--- src/rtl/acc_scheduler_pkg.sv ---
// Shared types and constants for the shared-accumulator scheduler.
package acc_scheduler_pkg;

  typedef enum logic [1:0] {
    IDLE = 2'd0,
    XFER = 2'd1,
    EXEC = 2'd2
  } state_t;

  localparam logic OP_ADD   = 1'b0;
  localparam logic OP_CLEAR = 1'b1;

  // Position 'off' steps after 'base' on a ring of n requesters.
  function automatic int unsigned ring_index(int unsigned base, int unsigned off, int unsigned n);
    return (base + off) % n;
  endfunction

endpackage

--- src/rtl/acc_scheduler_rr_arbiter.sv ---
// Round-robin requester selection: first active request after last_grant, wrapping.
module rr_arbiter
  import acc_scheduler_pkg::*;
#(
  parameter int unsigned NREQ = 4,
  parameter int unsigned IDW  = $clog2(NREQ)
) (
  input  logic [NREQ-1:0] req,
  input  logic [IDW-1:0]  last_grant,
  output logic [IDW-1:0]  grant,
  output logic            any_req
);

  always_comb begin
    logic [IDW-1:0] idx;
    grant   = last_grant;
    any_req = 1'b0;
    idx     = '0;
    // Scan farthest-first so the nearest requester after last_grant is the final winner.
    for (int unsigned off = NREQ; off >= 1; off--) begin
      idx = IDW'(ring_index(32'(last_grant), off, NREQ));
      if (req[idx]) begin
        grant   = idx;
        any_req = 1'b1;
      end
    end
  end

endmodule

--- src/rtl/acc_scheduler.sv ---
// Accumulator shared by NREQ requesters; one add/clear applied per three-cycle
// IDLE -> XFER -> EXEC transaction with a round-robin grant.
module acc_scheduler #(
  parameter int unsigned NREQ      = 4,
  parameter int unsigned ACC_WIDTH = 32,
  parameter int unsigned ADD_WIDTH = 8
) (
  input  logic                      clk,
  input  logic                      rst,
  input  logic [NREQ-1:0]           req_valid,
  input  logic [NREQ-1:0]           req_op,
  input  logic [NREQ*ADD_WIDTH-1:0] req_data,
  output logic [NREQ-1:0]           req_ready,
  output logic [ACC_WIDTH-1:0]      acc_data,
  output logic                      acc_msb,
  output logic                      acc_ovf,
  output logic                      done,
  output logic [$clog2(NREQ)-1:0]   done_id,
  output logic                      busy
);
  import acc_scheduler_pkg::*;

  localparam int unsigned IDW = $clog2(NREQ);

  state_t                 state;
  logic [IDW-1:0]         grant;
  logic [IDW-1:0]         last_grant;
  logic [IDW-1:0]         arb_grant;
  logic                   arb_any;
  logic                   op_q;
  logic [ADD_WIDTH-1:0]   data_q;
  logic [ADD_WIDTH-1:0]   data_arr [NREQ];
  logic [ACC_WIDTH:0]     sum;

  rr_arbiter #(
    .NREQ (NREQ),
    .IDW  (IDW)
  ) u_arb (
    .req        (req_valid),
    .last_grant (last_grant),
    .grant      (arb_grant),
    .any_req    (arb_any)
  );

  always_comb begin
    for (int unsigned i = 0; i < NREQ; i++) begin
      data_arr[i] = req_data[i*ADD_WIDTH +: ADD_WIDTH];
    end
  end

  // Extra top bit carries the wrap-around out of the accumulator.
  assign sum     = {1'b0, acc_data} + {{(ACC_WIDTH+1-ADD_WIDTH){1'b0}}, data_q};
  assign acc_msb = acc_data[ACC_WIDTH-1];

  always_ff @(posedge clk) begin
    if (rst) begin
      state      <= IDLE;
      grant      <= '0;
      last_grant <= IDW'(NREQ-1);
      op_q       <= OP_ADD;
      data_q     <= '0;
      acc_data   <= '0;
      acc_ovf    <= 1'b0;
      done       <= 1'b0;
      done_id    <= '0;
      req_ready  <= '0;
      busy       <= 1'b0;
    end else begin
      done      <= 1'b0;
      req_ready <= '0;
      case (state)
        IDLE: begin
          if (arb_any) begin
            grant     <= arb_grant;
            req_ready <= NREQ'(1) << arb_grant;
            busy      <= 1'b1;
            state     <= XFER;
          end
        end
        XFER: begin
          op_q   <= req_op[grant];
          data_q <= data_arr[grant];
          state  <= EXEC;
        end
        EXEC: begin
          if (op_q == OP_CLEAR) begin
            acc_data <= '0;
            acc_ovf  <= 1'b0;
          end else begin
            acc_data <= sum[ACC_WIDTH-1:0];
            acc_ovf  <= acc_ovf | sum[ACC_WIDTH];
          end
          last_grant <= grant;
          done       <= 1'b1;
          done_id    <= grant;
          busy       <= 1'b0;
          state      <= IDLE;
        end
        default: state <= IDLE;
      endcase
    end
  end

endmodule

--- config.mk ---
export PLATFORM = ihp-sg13g2
export DESIGN_NAME = acc_scheduler
export DESIGN_NICKNAME = d
export VERILOG_FILES = /design/src/rtl/acc_scheduler_pkg.sv /design/src/rtl/acc_scheduler_rr_arbiter.sv /design/src/rtl/acc_scheduler.sv
export SDC_FILE = /design/constraint.sdc
export NUM_CORES = 1
export LEC_CHECK = 0
export BUFFER_PORTS_ARGS = -buffer_cell sg13g2_buf_2
export CAP_MARGIN = 5
export CORE_MARGIN = 20
export CORE_UTILIZATION = 45
export CTS_CLUSTER_SIZE = 6
export DETAILED_ROUTE_END_ITERATION = 10
export PLACE_DENSITY = 0.67
export SLEW_MARGIN = 20
export SYNTH_ARGS = -nofsm -noshare
export SYNTH_HDL_FRONTEND = slang
export SYNTH_SLANG_ARGS = --single-unit
--- constraint.sdc ---
create_clock -name clk -period 1.91 [get_ports clk]
set_input_delay 0.4775 -clock clk [delete_from_list [all_inputs] [get_ports clk]]
set_output_delay 0.4775 -clock clk [all_outputs]
set_load 0.005 [all_outputs]
Word level (Yosys, flattened, before mapping)
Index checks and enable logic that the tools add are counted.

cells by class
  add/subtract/negate cells = 5
  reductions and logical operators = 5
  bitwise gates (word level) = 4
  eq/ne operators = 3
  order comparisons = 6
  shift operators = 1
  multiplexer cells = 28

operator list
  cell                 count
  $add 32x8->33        1
  $mux 32              1
  $bmux 8 s2           1
  $mux 8               2
  $lt 2x3->1 const B   5
  $mux 1               12
  $bmux 1 s2           5
  $mux 2               5
  $add 2x1->2 const B  2
  $add 2x2->2 const B  2
  $pmux 2 s2           1
  $reduce_and 2->1     2
  $shl 1x2->4 const A  1
  $ge 3x3->1 const B   1
  $not 2->3            1
  $reduce_or 3->1      1
  $eq 2x1->1 const B   1
  $eq 2x2->1 const B   1
  $logic_not 2->1      1
  $ne 2x2->1 const B   1
  $not 1->1            2
  $pmux 1 s2           1
  $reduce_bool 2->1    1
  $or 1x1->1           1

word-level totals
  output and inout port bits = 42
  register bits = 56
  word-level logic and storage cells = 63

Depth between registers and ports, before layout
Gate-level depths: netlist of the first run.

  word-level depth = 9
  mapped depth = 10

By module
A second synthesis of the first run with hierarchy kept.

second synthesis, totals
  cells, all modules = 370
  area total of the unflattened synthesis = 6041.7 um^2

modules (own cells, without submodules)
  module         area each (um^2)  instances  cells an instance  seq. area each (um^2)
  acc_scheduler  5887.5            1          356                2743.4
  rr_arbiter     154.2             1          14                 0.0

Least setup slack after synthesis of the first run
OpenSTA, ideal clock, no wires.

  path type = flip-flop to flip-flop
  start point = register acc_data[1]
  end point = register acc_data[16]
  stages on the path, launching flop included = 11
  period minus slack after synthesis = 1541 ps
  slack = 369 ps
  arrival time = 1424 ps
  cells stage by stage = dfrbpq_1 -> or2_1 -> a221oi_1 -> o21ai_1 -> a21o_1 -> a221oi_1 -> buf_4 -> or4_1 -> buf_4 -> a21o_1 -> a21o_1

between the ends
  word-level cells in the longest chain between the ends = 2

ends and longest elaborated chain
  item                    line                 source
  from (decl)             acc_scheduler.sv:14  output logic [ACC_WIDTH-1:0] acc_data,
  from (signal assigned)  acc_scheduler.sv:90  acc_data <= sum[ACC_WIDTH-1:0];
  $add 32x8->33           acc_scheduler.sv:52  assign sum = {1'b0, acc_data} + {{(ACC_WIDTH+1-ADD_WIDTH){1'b0}}, data_q};
  $mux 32                 acc_scheduler.sv:86  if (op_q == OP_CLEAR) begin

Every way passes these cells.
A chain may end at the register's enable or synchronous reset.

Worst setup path in the final report of the first run
  start point = register acc_data[0]
  end point = register acc_data[15]

The elaborated chain is that of the path after synthesis.

==> results of run 1 <==
## worst max-delay path: stages (launching register included)
cell and delay (ns):
sg13g2_dfrbpq_1 0.21, sg13g2_and2_1 0.11, sg13g2_a221oi_1 0.22, sg13g2_o21ai_1 0.17, sg13g2_a21o_1 0.16, sg13g2_a221oi_1 0.23
sg13g2_buf_2 0.19, sg13g2_or3_1 0.12, sg13g2_a21oi_1 0.07, sg13g2_o21ai_1 0.12
## kinds of logic (layout without fill, tap and decap cells)
| logic type | Yosys count | in the layout | synth area share |
|---|---|---|---|
| other cells | 1 | 56 | 0.00128 |
| flops | 56 | 56 | 0.482 |
| compound gates | 57 | 57 | 0.0989 |
| mux | 9 | 9 | 0.0603 |
| xor+xnor | 28 | 28 | 0.0715 |
| buf+inv | 33 | 129 | 0.0399 |
| simple gates | 164 | 164 | 0.246 |
## metal layers
metal	vias up	wire (um)	GRT usage	part of all wire
Metal1	1481	-	-	-
Metal4	0	279	0	0.025
Metal2	1176	5830	0.167	0.53
Metal5	-	0	0	0
Metal3	53	4860	0.104	0.44
## cell usage in the layout, fill, tap and decap left out, types with 9 or more instances in the layout
master and count:
sg13g2_mux4_1 9, sg13g2_inv_1 17, sg13g2_o21ai_1 19, sg13g2_dfrbpq_1 56, sg13g2_tiehi 56, sg13g2_a21oi_1 26
sg13g2_buf_2 84, sg13g2_nand2_1 44, sg13g2_buf_1 16, sg13g2_nor3_1 19, sg13g2_nor2_1 42, sg13g2_xnor2_1 24
sg13g2_nor2b_1 9, sg13g2_buf_4 12
## through the flow
| stage | power (mW) | util |
|---|---|---|
| after floorplan | 1.83 | - |
| after global placement | 1.91 | 0.559 |
| after detailed placement | 1.91 | 0.559 |
| after CTS | 2.33 | 0.570 |
| after global routing | 2.41 | 0.571 |
| final | 2.31 | 0.571 |
## repair_timing
item | in CTS | in global routing
hold buffers | 0 | 0
setup buffers | 0 | 1
gates resized for setup | 0 | 1
endpoints found under the setup margin | 0 | 3
## power groups by stage
stage	combinational (mW)	sequential, mW	clock [mW]
after floorplan	0.156	1.67	0
after global placement	0.226	1.68	0
after detailed placement	0.230	1.68	0
after CTS	0.231	1.66	0.445
after global routing	0.256	1.66	0.493
final	0.230	1.66	0.422
## flip-flops by register name, indices dropped and copies added (netlist names), 2 cells and up
| signal | count |
|---|---|
| last_grant | 2 |
| acc_data | 32 |
| grant | 2 |
| done_id | 2 |
| state | 2 |
| req_ready | 4 |
| data_q | 8 |
## final cells by class
cell class	count	area (um^2)	share of cell area
inverter	17	92.5	0.0132
sequential	56	2740	0.392
multi-input combinational	258	2710	0.387
clock buffer	9	131	0.0186
tie	56	406	0.0580
timing repair buffer	103	922	0.132
## final timing paths
check	start	end	depth (start not counted)
hold / removal	acc_ovf	acc_ovf	2
hold reg to reg	acc_ovf	acc_ovf	2
setup reg to reg	acc_data[0]	acc_data[15]	9
setup / recovery	acc_data[0]	acc_data[15]	9
==> impl.org, run 1 <==
** Status
- The run finished with clean final reports.

** Routing
- Sum of routed wire length over all layers :: 11000 um
- Number of DRC violations after detailed-routing iteration 0 :: between 100 and 150
- For this run, design rule violations remaining after detail routing come to 0.
- Total via count after detailed routing :: around 2.7k
- Routed length per instance :: around 22 um
- ANT nets after route :: 0
- Detailed-router iteration count before antenna repair :: 4
- Dividing the detail-routed via count by the number of cells gives between 5 and 6.

** Finish
- Post-layout instance area :: between 7000 and 8000 um^2
- Share of post-route cells with drive strength above 1 :: 0.198
- Filler-free cell count of the finished design :: ~500
- Number of nets in the layout :: approximately 540
- Compared with the post-synthesis result, the final layout area differs by 23.2%.
- Total inserted antenna cells :: 0
- Number of fill cells in the layout :: 708

** Die
- The die is about 150 um tall.
- The initial utilization of the core area, before any placement, comes to 0.464.
- Core Area :: ~12000 um^2
- I/O pin total :: between 80 and 90
- Site row count :: 29
- N_taps :: 0
- The die covers about 23000 um^2.
- Die Width :: ~150 um

** Clocking
- TritonCTS built the clock tree.
- Clock latency on the worst-skew pair :: about 0.24 ns
- In this run the clock root is driven by a sg13g2_buf_4.
- Clock transition at path regs :: around 0.050 ns
- In this run, CTS created clock tree buffers numbering 9.
- Num Clock Sinks :: 56
- Maximum clock path buffer count :: 2
- Number of levels in the clock H-tree :: 3

** Timing
- For the final routed database, the setup TNS stands at 0 ns.
- For this run, the top clock speed supported by timing is 576 MHz.
- Tightest slew margin relative to the limit :: 0.802
- The final-report hold violation count is 0.
- The max-fanout violation count was 0.
- Worst Hold Margin :: around 0.28 ns
- RSZ-0062 raised after global routing :: false
- Setup violations remaining at the end of the flow were counted as 0.
- The final number of max-transition violations is 0.
- The worst path needs approximately 1.7 ns of the cycle, external delays included.
- In the post-route analysis, the smallest setup slack over all paths is about 0.17 ns.
- At the pin with the least slew margin, the transition time is slightly below 0.5 ns.
- Clock Skews :: slightly below 0.007 ns
- Share of the clock period used by the worst path :: 0.909

** Synthesis
- Largest cells by area after synthesis :: sg13g2_dfrbpq_1 48%, sg13g2_xnor2_1 6.1%, sg13g2_mux4_1 6.0%, sg13g2_nand2_1 5.6%, sg13g2_nor2_1 5.4%
- Of the synthesized area, sequential elements account for 0.482.
- For this run, the number of Yosys warnings is 1.
- Cell type contributing the most total cell area after synthesis :: sg13g2_dfrbpq_1
- Main synth FF type :: sg13g2_dfrbpq_1
- After synthesis the cells add up to roughly 5700 um^2.
- Commonest cells in the netlist :: 56 x sg13g2_dfrbpq_1, 44 x sg13g2_nand2_1, 42 x sg13g2_nor2_1
- Avg Synthesized Cell Area :: roughly 16 um^2
- Synth Instances :: between 300 and 400
- After synthesis, the netlist uses 31 different library cells.
- Cell with the most instances after synthesis :: sg13g2_dfrbpq_1
- Total of flip-flops plus latches after synthesis :: 56
- Share of Yosys cell area claimed by the top area cell type :: 0.482

** Worst setup path
- Data on the critical path is required at its endpoint by around 2.0 ns.
- Type of element capturing the critical path :: flip-flop
- The worst setup path is of the reg2reg kind.
- In this run the worst path has a maximum fanout of 8.
- STA classifies the critical path startpoint as a flip-flop.
- For the worst setup path, the data arrival time is approximately 1.8 ns.
- The setup check on the worst reg-to-reg path leaves a slack of 0.17 ns.

** GRT
- In the global route stage, overall resource usage came out at 0.0660.
- Maximum number of pins on one net before global-route repair :: 9
- The initial antenna violation count is 0.
- Via count of the first global-routing pass :: about 2.8k
- Global routing finished with a remaining overflow of 0.
- Global-route wire length before repair :: roughly 18000 um

** Power
- In this run the power spent charging and discharging nets is between 0.3 and 0.4 mW.
- Portion of total power attributed to the clock network :: 0.183
- The internal power of the cells totals roughly 1.9 mW.
- Leakage Power :: about 350 nW
- In this run the power density over the cells is approximately 330 nW/um^2.
- Of the total power, the share spent switching nets is 0.169.
- VDD IR max :: 0.00345 V
- Sequential share of power :: 0.718
- Relative contribution of combinational cells to total power :: 0.100

** Run
- Number of max-capacitance violations reported :: 0

** Placed design
- Half-perimeter wire length of the detailed placement result :: around 8900 um
- Input and output buffers added on the ports amount to between 80 and 90.
- Gpl congestion :: a little under 0.6
- After detailed placement, the total cell area comes to roughly 6900 um^2.
- Instance count after placement with tap cells included :: about 500
- At the placement stage, the worst setup path has a slack of 0.125 ns.

** Min path
- The min-delay analysis places its worst path in the category reg2reg.
Note: power is estimated with default switching activity, not from simulation.
==> run 2: changes to the inputs <==
CORE_MARGIN = default   (was 20)
==> impl.org, run 2 (synthesis gave the netlist of run 1 again) <==
** Finish
- In the layout the commonest cells are 85 x sg13g2_buf_2, 56 x sg13g2_dfrbpq_1, 56 x sg13g2_tiehi.
- Largest regs :: acc_data: 32 flops, data_q: 8 flops, req_ready: 4 flops
- Leaving out fill and tap cells, the most frequent cell in the layout is sg13g2_buf_2.
- Total inserted antenna cells :: 0
- Flip-flop count of the largest register, all copies and words added :: 32
- Sequential Area :: between 2000 and 3000 um^2
- Register ranked first by flip-flop count :: acc_data
- Combined area of the multi-input logic cells :: 2710 um^2
- The area growth from synthesis to layout is 23.3%.
- For this run, the post-layout net count is between 500 and 600.
- Of the cells placed in the final design, the portion with a size suffix greater than 1 is 0.195.
- Core occupancy in the finished layout :: 0.572
- Number of fill cells in the layout :: 703

** GRT
- Metal3 GRT Util :: 0.101
- In the global route stage, Metal4 resource usage came out at 0.00149.
- Metal2 is the most crowded layer.
- Via count of the first global-routing pass :: approximately 2.7k
- Global-route wire length before repair :: between 15000 and 20000 um
- Total routing usage reported by global routing :: 0.0679
- Number of antenna violations at the first check in global routing :: 0
- Summed over all layers, the global routing overflow is 0.
- Entering global routing, the biggest net connects 9 pins.
- Metal2 track demand over resource :: 0.178

** Worst setup path
- Data arrives at the worst endpoint at 1.81 ns.
- Walking the worst path, the cells encountered are nand3_1, nor2_2, nand4_1, nor4_1, nand4_1, buf_1, buf_4, nor4_1, xnor2_1, nor2_1.
- In this run the worst path has a maximum fanout of 8.
- Category of the most critical setup path :: reg2reg
- The largest single stage delay on the critical path is between 0.2 and 0.25 ns.
- Type of element capturing the critical path :: flip-flop
- STA classifies the critical path startpoint as a flip-flop.
- Among all stages on the critical path, the largest delay is contributed by sg13g2_dfrbpq_1.
- Data on the critical path is required at its endpoint by about 2.0 ns.

** Clocking
- Clock transition at path regs :: roughly 0.05 ns
- TritonCTS Buffers :: 9
- The tree built by TritonCTS fans out to 56 sinks.
- The H-tree was split into 3 levels.
- The later pin in the worst-skew pair is clocked with a latency of roughly 0.23 ns.
- The root buffer cell chosen for the clock tree is sg13g2_buf_4.
- The longest clock path from root to sink contains 2 buffers.
- TritonCTS built the clock tree.

** Die
- In this run the count of I/O pins placed on the die edge is between 80 and 90.
- Vert. Die Dim :: roughly 150 um
- The floorplan has 29 rows.
- The flow inserted 0 tap cells.
- Die Width :: ~150 um
- Core Area :: 12300 um^2
- The initial utilization of the core area, before any placement, comes to 0.464.
- Die footprint :: roughly 22000 um^2

** Timing
- The max-fanout violation count came to 0.
- Slew Limit Fails :: 0
- The smallest clock period supported by the final layout is computed as around 1.7 ns.
- Hold is met by just under 0.3 ns.
- Setup violations remaining at the end of the flow were counted as 0.
- In the final timing run, aggregate negative setup slack is 0 ns.
- Max Clock Freq :: between 500 and 600 MHz
- Tightest slew margin relative to the limit :: 0.833
- RSZ-0062 raised after global routing :: false
- For the final database, setup skew stands at around 0.007 ns.
- Least-Margin Pin Slew :: 0.419 ns
- PnR worst setup slack :: between 0.2 and 0.25 ns
- Share of the clock period used by the worst path :: 0.886
- The final-report hold violation count is 0.

** Placed design
- Routability-driven placement finished with a final weighted congestion of between 0.5 and 0.6.
- Count of buffers inserted at the top-level ports :: between 80 and 90
- Prior to clock tree synthesis, the placed netlist has a worst setup slack of approximately 0.2 ns.
- Half-perimeter wire length of the detailed placement result :: around 8500 um

** Power
- Sequential share of power :: 0.723
- The share of total power dissipated in combinational logic is 0.099.
- IR analysis of the VDD net gives a maximum drop of 0.00299 V.
- The internal power of the cells totals 1.92 mW.
- Share of total power consumed by net switching :: 0.163
- For this design the ratio of total power to cell area is ~330 nW/um^2.
- Switching power total :: about 0.37 mW
- Portion of total power attributed to the clock network :: 0.178
- Leakage Power :: 351 nW

** Routing
- Sum of routed wire length over all layers :: 10400 um
- Detailed-router iteration count before antenna repair :: 4
- Residual DRC :: 0
- Total via count after detailed routing :: 2632
- In this run the remaining antenna-violating nets after routing total 0.
- After the first detailed-routing iteration, the DRC count stood at between 150 and 200.
- DR vias/cell :: 5.24
- Routed length per instance :: between 20 and 25 um

** Min path
- HP Class :: reg2reg

** Run
- Max-cap violations in this run came to 0.

** Status
- Status :: finished clean
run 2: changes by cell type in the layout (fill, tap and decap cells not counted):
cell          change
sg13g2_buf_2      +1
sg13g2_buf_1      +4
sg13g2_buf_4      -2
run 2: stage by stage:
stage | total power [mW] | std cells | instance area [um^2]
6_report | 2.30 | 502 | 7010
4_1_cts | 2.32 | 500 | 7000
3_3_place_gp | 1.91 | 491 | 6870
5_1_grt | 2.39 | 502 | 7010
3_5_place_dp | 1.91 | 491 | 6870
2_1_floorplan | 1.83 | 403 | 6090
run 2: path summary, 6_finish.rpt:
check	cells past startpoint	end	start	slack, ns
worst min-delay path	2	acc_ovf	acc_ovf	0.30
worst max-delay path	10	acc_data[30]	acc_data[9]	0.22
worst min register to register	2	acc_ovf	acc_ovf	0.30
worst max register to register	10	acc_data[30]	acc_data[9]	0.22
run 2: power groups by stage:
stage / logic [mW] / registers [mW] / clock network [mW]
finish: 0.227 / 1.66 / 0.409
global route: 0.254 / 1.66 / 0.477
CTS: 0.228 / 1.66 / 0.430
detailed placement: 0.227 / 1.68 / 0
global placement: 0.225 / 1.68 / 0
floorplan: 0.156 / 1.67 / 0
run 2: worst max-delay path, delay by kind of cell, from the launching register on:
family                    cells  cell delay (ns)
xor gates and xnor gates      1             0.13
DFF                           1             0.22
and+or+nand+nor               7             0.96
buffers and inverters         2             0.27
run 2: area by class of cell:
class,instances,area share
tie cells,56,0.0579
inverters,17,0.0132
repair buffers,106,0.133
multi-input cells,258,0.386
flip-flops and latches,56,0.391
clock buffers,9,0.0186
run 2: what timing repair did:
item | CTS | global route
setup buffers | 0 | 2
endpoints found under the hold margin | 0 | 0
gates resized for setup | 0 | 0
endpoints found under the setup margin | 0 | 2
hold buffers | 0 | 0
run 2: layer usage:
metal	wire length [um]	vias up
Metal1	-	1494
Metal5	0	-
Metal2	5760	1107
Metal4	218	0
Metal3	4470	31
==> run 3: changes to the inputs <==
ABC_AREA = 1   (was default)
PLACE_DENSITY = 0.68   (was 0.67)
TNS_END_PERCENT = 100   (was default)
==> impl.org, run 3 <==
** Clocking
- The clock passes through at most 2 buffers.
- The clock reaches the later pin of the worst-skew pair after approximately 0.24 ns.
- Clock transition at path regs :: approximately 0.050 ns
- Number of levels in the clock H-tree :: 3
- Hold buffers post-CTS :: 0
- The number of clock buffers added by TritonCTS is 9.
- Num Clock Sinks :: between 50 and 60
- TritonCTS built the clock tree.
- Root buf cell :: sg13g2_buf_4

** Worst setup path
- The cell that appears most often on the critical path is sg13g2_nand2_2.
- The setup path with the least slack is of type reg2reg.
- Together, buffers and inverters on the worst path number 1.
- The largest individual stage delay along the critical path comes from the cell sg13g2_dfrbpq_2.
- For the worst setup path, the data arrival time is roughly 2.0 ns.
- Maximum cell stage delay along the critical path :: ~0.2 ns
- Register-to-register setup slack :: 0.07 ns
- The kind of cell with the highest combined delay along the critical path is simple AND/OR/NAND/NOR gates.
- The endpoint identified for the worst register-to-register timing path is acc_data[31].
- Cell breakdown of the critical path :: nand2_2, o21ai_1, nand2_2, nand2_2, nand2_2, nand2_2, nand2_2, nand2_2, nand2_2, nand2_2, nand3_1, nand2_2, nand4_1, nor4_2, buf_2, nand3_1, nand2_1, nor2b_2
- Launching point of the worst reg2reg path :: data_q[0]
- Type of element capturing the critical path :: flip-flop
- STA classifies the critical path startpoint as a flip-flop.
- For the worst setup path, the data required time is slightly above 2 ns.
- Cell count of the worst reg-to-reg path :: 18
- Of all nets on the critical path, the largest fanout is 7.
- Instance count on the critical path :: 18

** Synthesis
- Multiplexer share of the synthesized area :: 0.0296
- The netlist uses 27 different library cells.
- The compound-gate portion of the synthesized area came to 0.129.
- Avg Synthesized Cell Area :: about 14 um^2
- Synthesis handed over a netlist of 381 instances.
- Among all flip-flop cells after synthesis, the most frequent one is sg13g2_dfrbpq_1.
- Cell with the most instances after synthesis :: sg13g2_dfrbpq_1
- Commonest cells in the netlist :: 56 x sg13g2_dfrbpq_1, 54 x sg13g2_nand2_1, 53 x sg13g2_inv_1
- Main combinational cell family by area after synthesis :: simple AND/OR/NAND/NOR gates
- Share of Yosys cell area claimed by the top area cell type :: 0.497
- Of the total synthesized cell area, the portion taken by AND, OR, NAND and NOR gates is 0.257.
- Synthesized-area fraction occupied by xor and xnor cells :: 0.0210
- Cell Area, Synth :: 5520 um^2
- Synthesis inferred 56 register bits.
- Cell type contributing the most total cell area after synthesis :: sg13g2_dfrbpq_1
- Of the synthesized area, sequential elements account for 0.497.
- Yosys attributes the largest share of cell area to sg13g2_dfrbpq_1 50%, sg13g2_nand2_1 7.1%, sg13g2_a21oi_1 5.9%, sg13g2_inv_1 5.2%, sg13g2_nor2_1 4.9%.
- Yosys Warn Count :: 1

** Run
- The tool flagged a number of max-cap violations equal to 0.

** Timing
- Number of endpoints with negative hold slack in the final report :: 0
- Pins over their fanout limit :: 0
- Setup violation total in the final timing report :: 0
- Final critical delay including setup and external delays :: 1.84 ns
- Max Clock Freq :: around 540 MHz
- The final number of max-transition violations was 0.
- Setup TNS Final :: 0 ns
- In this run the tightest slew margin relative to its limit is 0.844.
- Clock Skews :: 0.00583 ns
- Share of the clock period used by the worst path :: 0.965
- At the pin with the least slew margin, the transition time is slightly below 0.4 ns.
- RSZ-0062 raised after global routing :: true

** Power
- Dividing total power by cell area gives a power density of 333 nW/um^2.
- Leakage Power :: between 300 and 400 nW
- The worst-case IR drop observed on VDD is ~0.0031 V.

** Routing
- Routed length per instance :: around 20 um
- After the first detailed-routing iteration, the DRC count stood at 122.
- The first TritonRoute pass finished after 4 iterations.
- The count of nets left with antenna violations once routing finished came out at 0.
- Dividing the detail-routed via count by the number of cells gives around 5.2.
- For this block, the via count after detailed routing is roughly 2.9k.
- In the routed design, unresolved DRC markers number 0.
- Sum of routed wire length over all layers :: 11100 um

** Min path
- The min-delay analysis places its worst path in the category reg2reg.
- The worst hold path terminates at state[1].
- Counting instances, the worst hold path has a depth of 1.
- The worst hold path begins at state[1].

** Die
- The initial utilization of the core area, before any placement, comes to 0.473.
- N_taps :: 0
- In this run the horizontal extent of the chip is 146 um.
- The die is 146 um tall.
- After floorplanning, the core was divided into 28 placement rows.
- The core region is roughly 12000 um^2.
- The die covers about 21000 um^2.
- 84 I/O pins were placed.

** GRT
- The first global-routing pass estimated between 15000 and 20000 um of wire.
- Via count of the first global-routing pass :: 2832
- The initial antenna violation count came to 0.
- For this run the aggregate overflow at the end of global routing stands at 0.
- Total routing usage reported by global routing :: 0.0725
- Entering global routing, the biggest net connects 9 pins.

** Finish
- Once layout is complete, the cells apart from fillers number between 500 and 600.
- The register with the most flip-flops in the layout has 32 of them.
- Register ranked first by flip-flop count :: acc_data
- The area growth from synthesis to layout is 26.9%.
- Total inserted antenna cells :: 0
- Share of post-route cells with drive strength above 1 :: 0.219
- Largest regs :: acc_data: 32 flops, data_q: 8 flops, req_ready: 4 flops
- Most frequent cells in the layout :: 84 x sg13g2_buf_2, 56 x sg13g2_tiehi, 53 x sg13g2_inv_1
- Most frequent standard cell in the layout excluding fill and tap cells :: sg13g2_buf_2
- Number of nets in the layout :: roughly 590

** Placed design
- Instance count after placement with tap cells included :: 529
- Gpl congestion :: around 0.50
- The HPWL after detailed placement is between 8000 and 9000 um.
- Count of buffers inserted at the top-level ports :: 83

** Status
- The flow ran to the end, and the final reports show no timing, DRC or antenna violations.
==> run 3: changes by cell type after synthesis, moves of 6 or more <==
cell | before | now
sg13g2_inv_1 | 17 | 53
sg13g2_xnor2_1 | 24 | 2
sg13g2_a21oi_1 | 26 | 36
sg13g2_nand2_1 | 44 | 54
sg13g2_o21ai_1 | 19 | 29
sg13g2_mux2_1 | 0 | 9
sg13g2_mux4_1 | 9 | 0
sg13g2_nand2_2 | 1 | 10
sg13g2_a22oi_1 | 2 | 9
sg13g2_a21o_1 | 7 | 1
sg13g2_nand2b_1 | 8 | 14
sg13g2_nand3_1 | 8 | 14
sg13g2_nor4_1 | 8 | 2
==> run 3: routing by layer <==
metal   GRT usage  vias to the layer above  wire, um
Metal5          0                        -         0
Metal4   0.000216                        0       276
Metal1          -                     1574         -
Metal3      0.103                       67      4330
Metal2      0.198                     1209      6520
==> run 3: cells by family after synthesis <==
kind of cell              Yosys count
xor gates and xnor gates            8
buffers and inverters              63
AOI/OAI and AO/OA                  76
muxes                               9
other                               1
and+or+nand+nor                   168
DFF                                56
==> run 3: timing repair <==
action / CTS / global route
gates resized for setup: 0 / 13
setup buffers: 0 / 11
endpoints found under the setup margin: 0 / 16
==> run 3: through the flow <==
stage | hold slack (ns) | setup WS, ns | cell area (um^2) | util | power, mW
after floorplan | 0.263 | 0.169 | 5920 | - | 1.85
after global placement | 0.280 | 0.0932 | 6750 | 0.577 | 1.93
after detailed placement | 0.289 | 0.0293 | 6750 | 0.577 | 1.94
after CTS | 0.302 | 0.0110 | 6880 | 0.589 | 2.35
after global routing | 0.332 | -0.112 | 7010 | 0.600 | 2.43
final | 0.299 | 0.0678 | 7010 | 0.600 | 2.33
==> run 3: worst max path at each step <==
stage                            from      endpoint  slack, ns
after CTS                   data_q[0]  acc_data[31]       0.01
after floorplan           acc_data[0]  acc_data[31]       0.17
after global routing        data_q[0]  acc_data[13]      -0.11
final                       data_q[0]  acc_data[31]       0.07
after global placement      data_q[0]  acc_data[31]       0.09
after detailed placement    data_q[0]  acc_data[31]       0.03
==> run 3: power by group <==
group / internal [mW] / switching [mW]
combinational: 0.113 / 0.146
clock: 0.174 / 0.235
sequential: 1.64 / 0.0267
==> run 3: layout make-up <==
type | count | area [um^2]
Fill cell | 704 | 4680
Sequential cell | 56 | 2750
Inverter | 54 | 296
Multi-Input combinational cell | 261 | 2450
Timing Repair Buffer | 113 | 973
Tie cell | 56 | 406
Clock buffer | 9 | 131
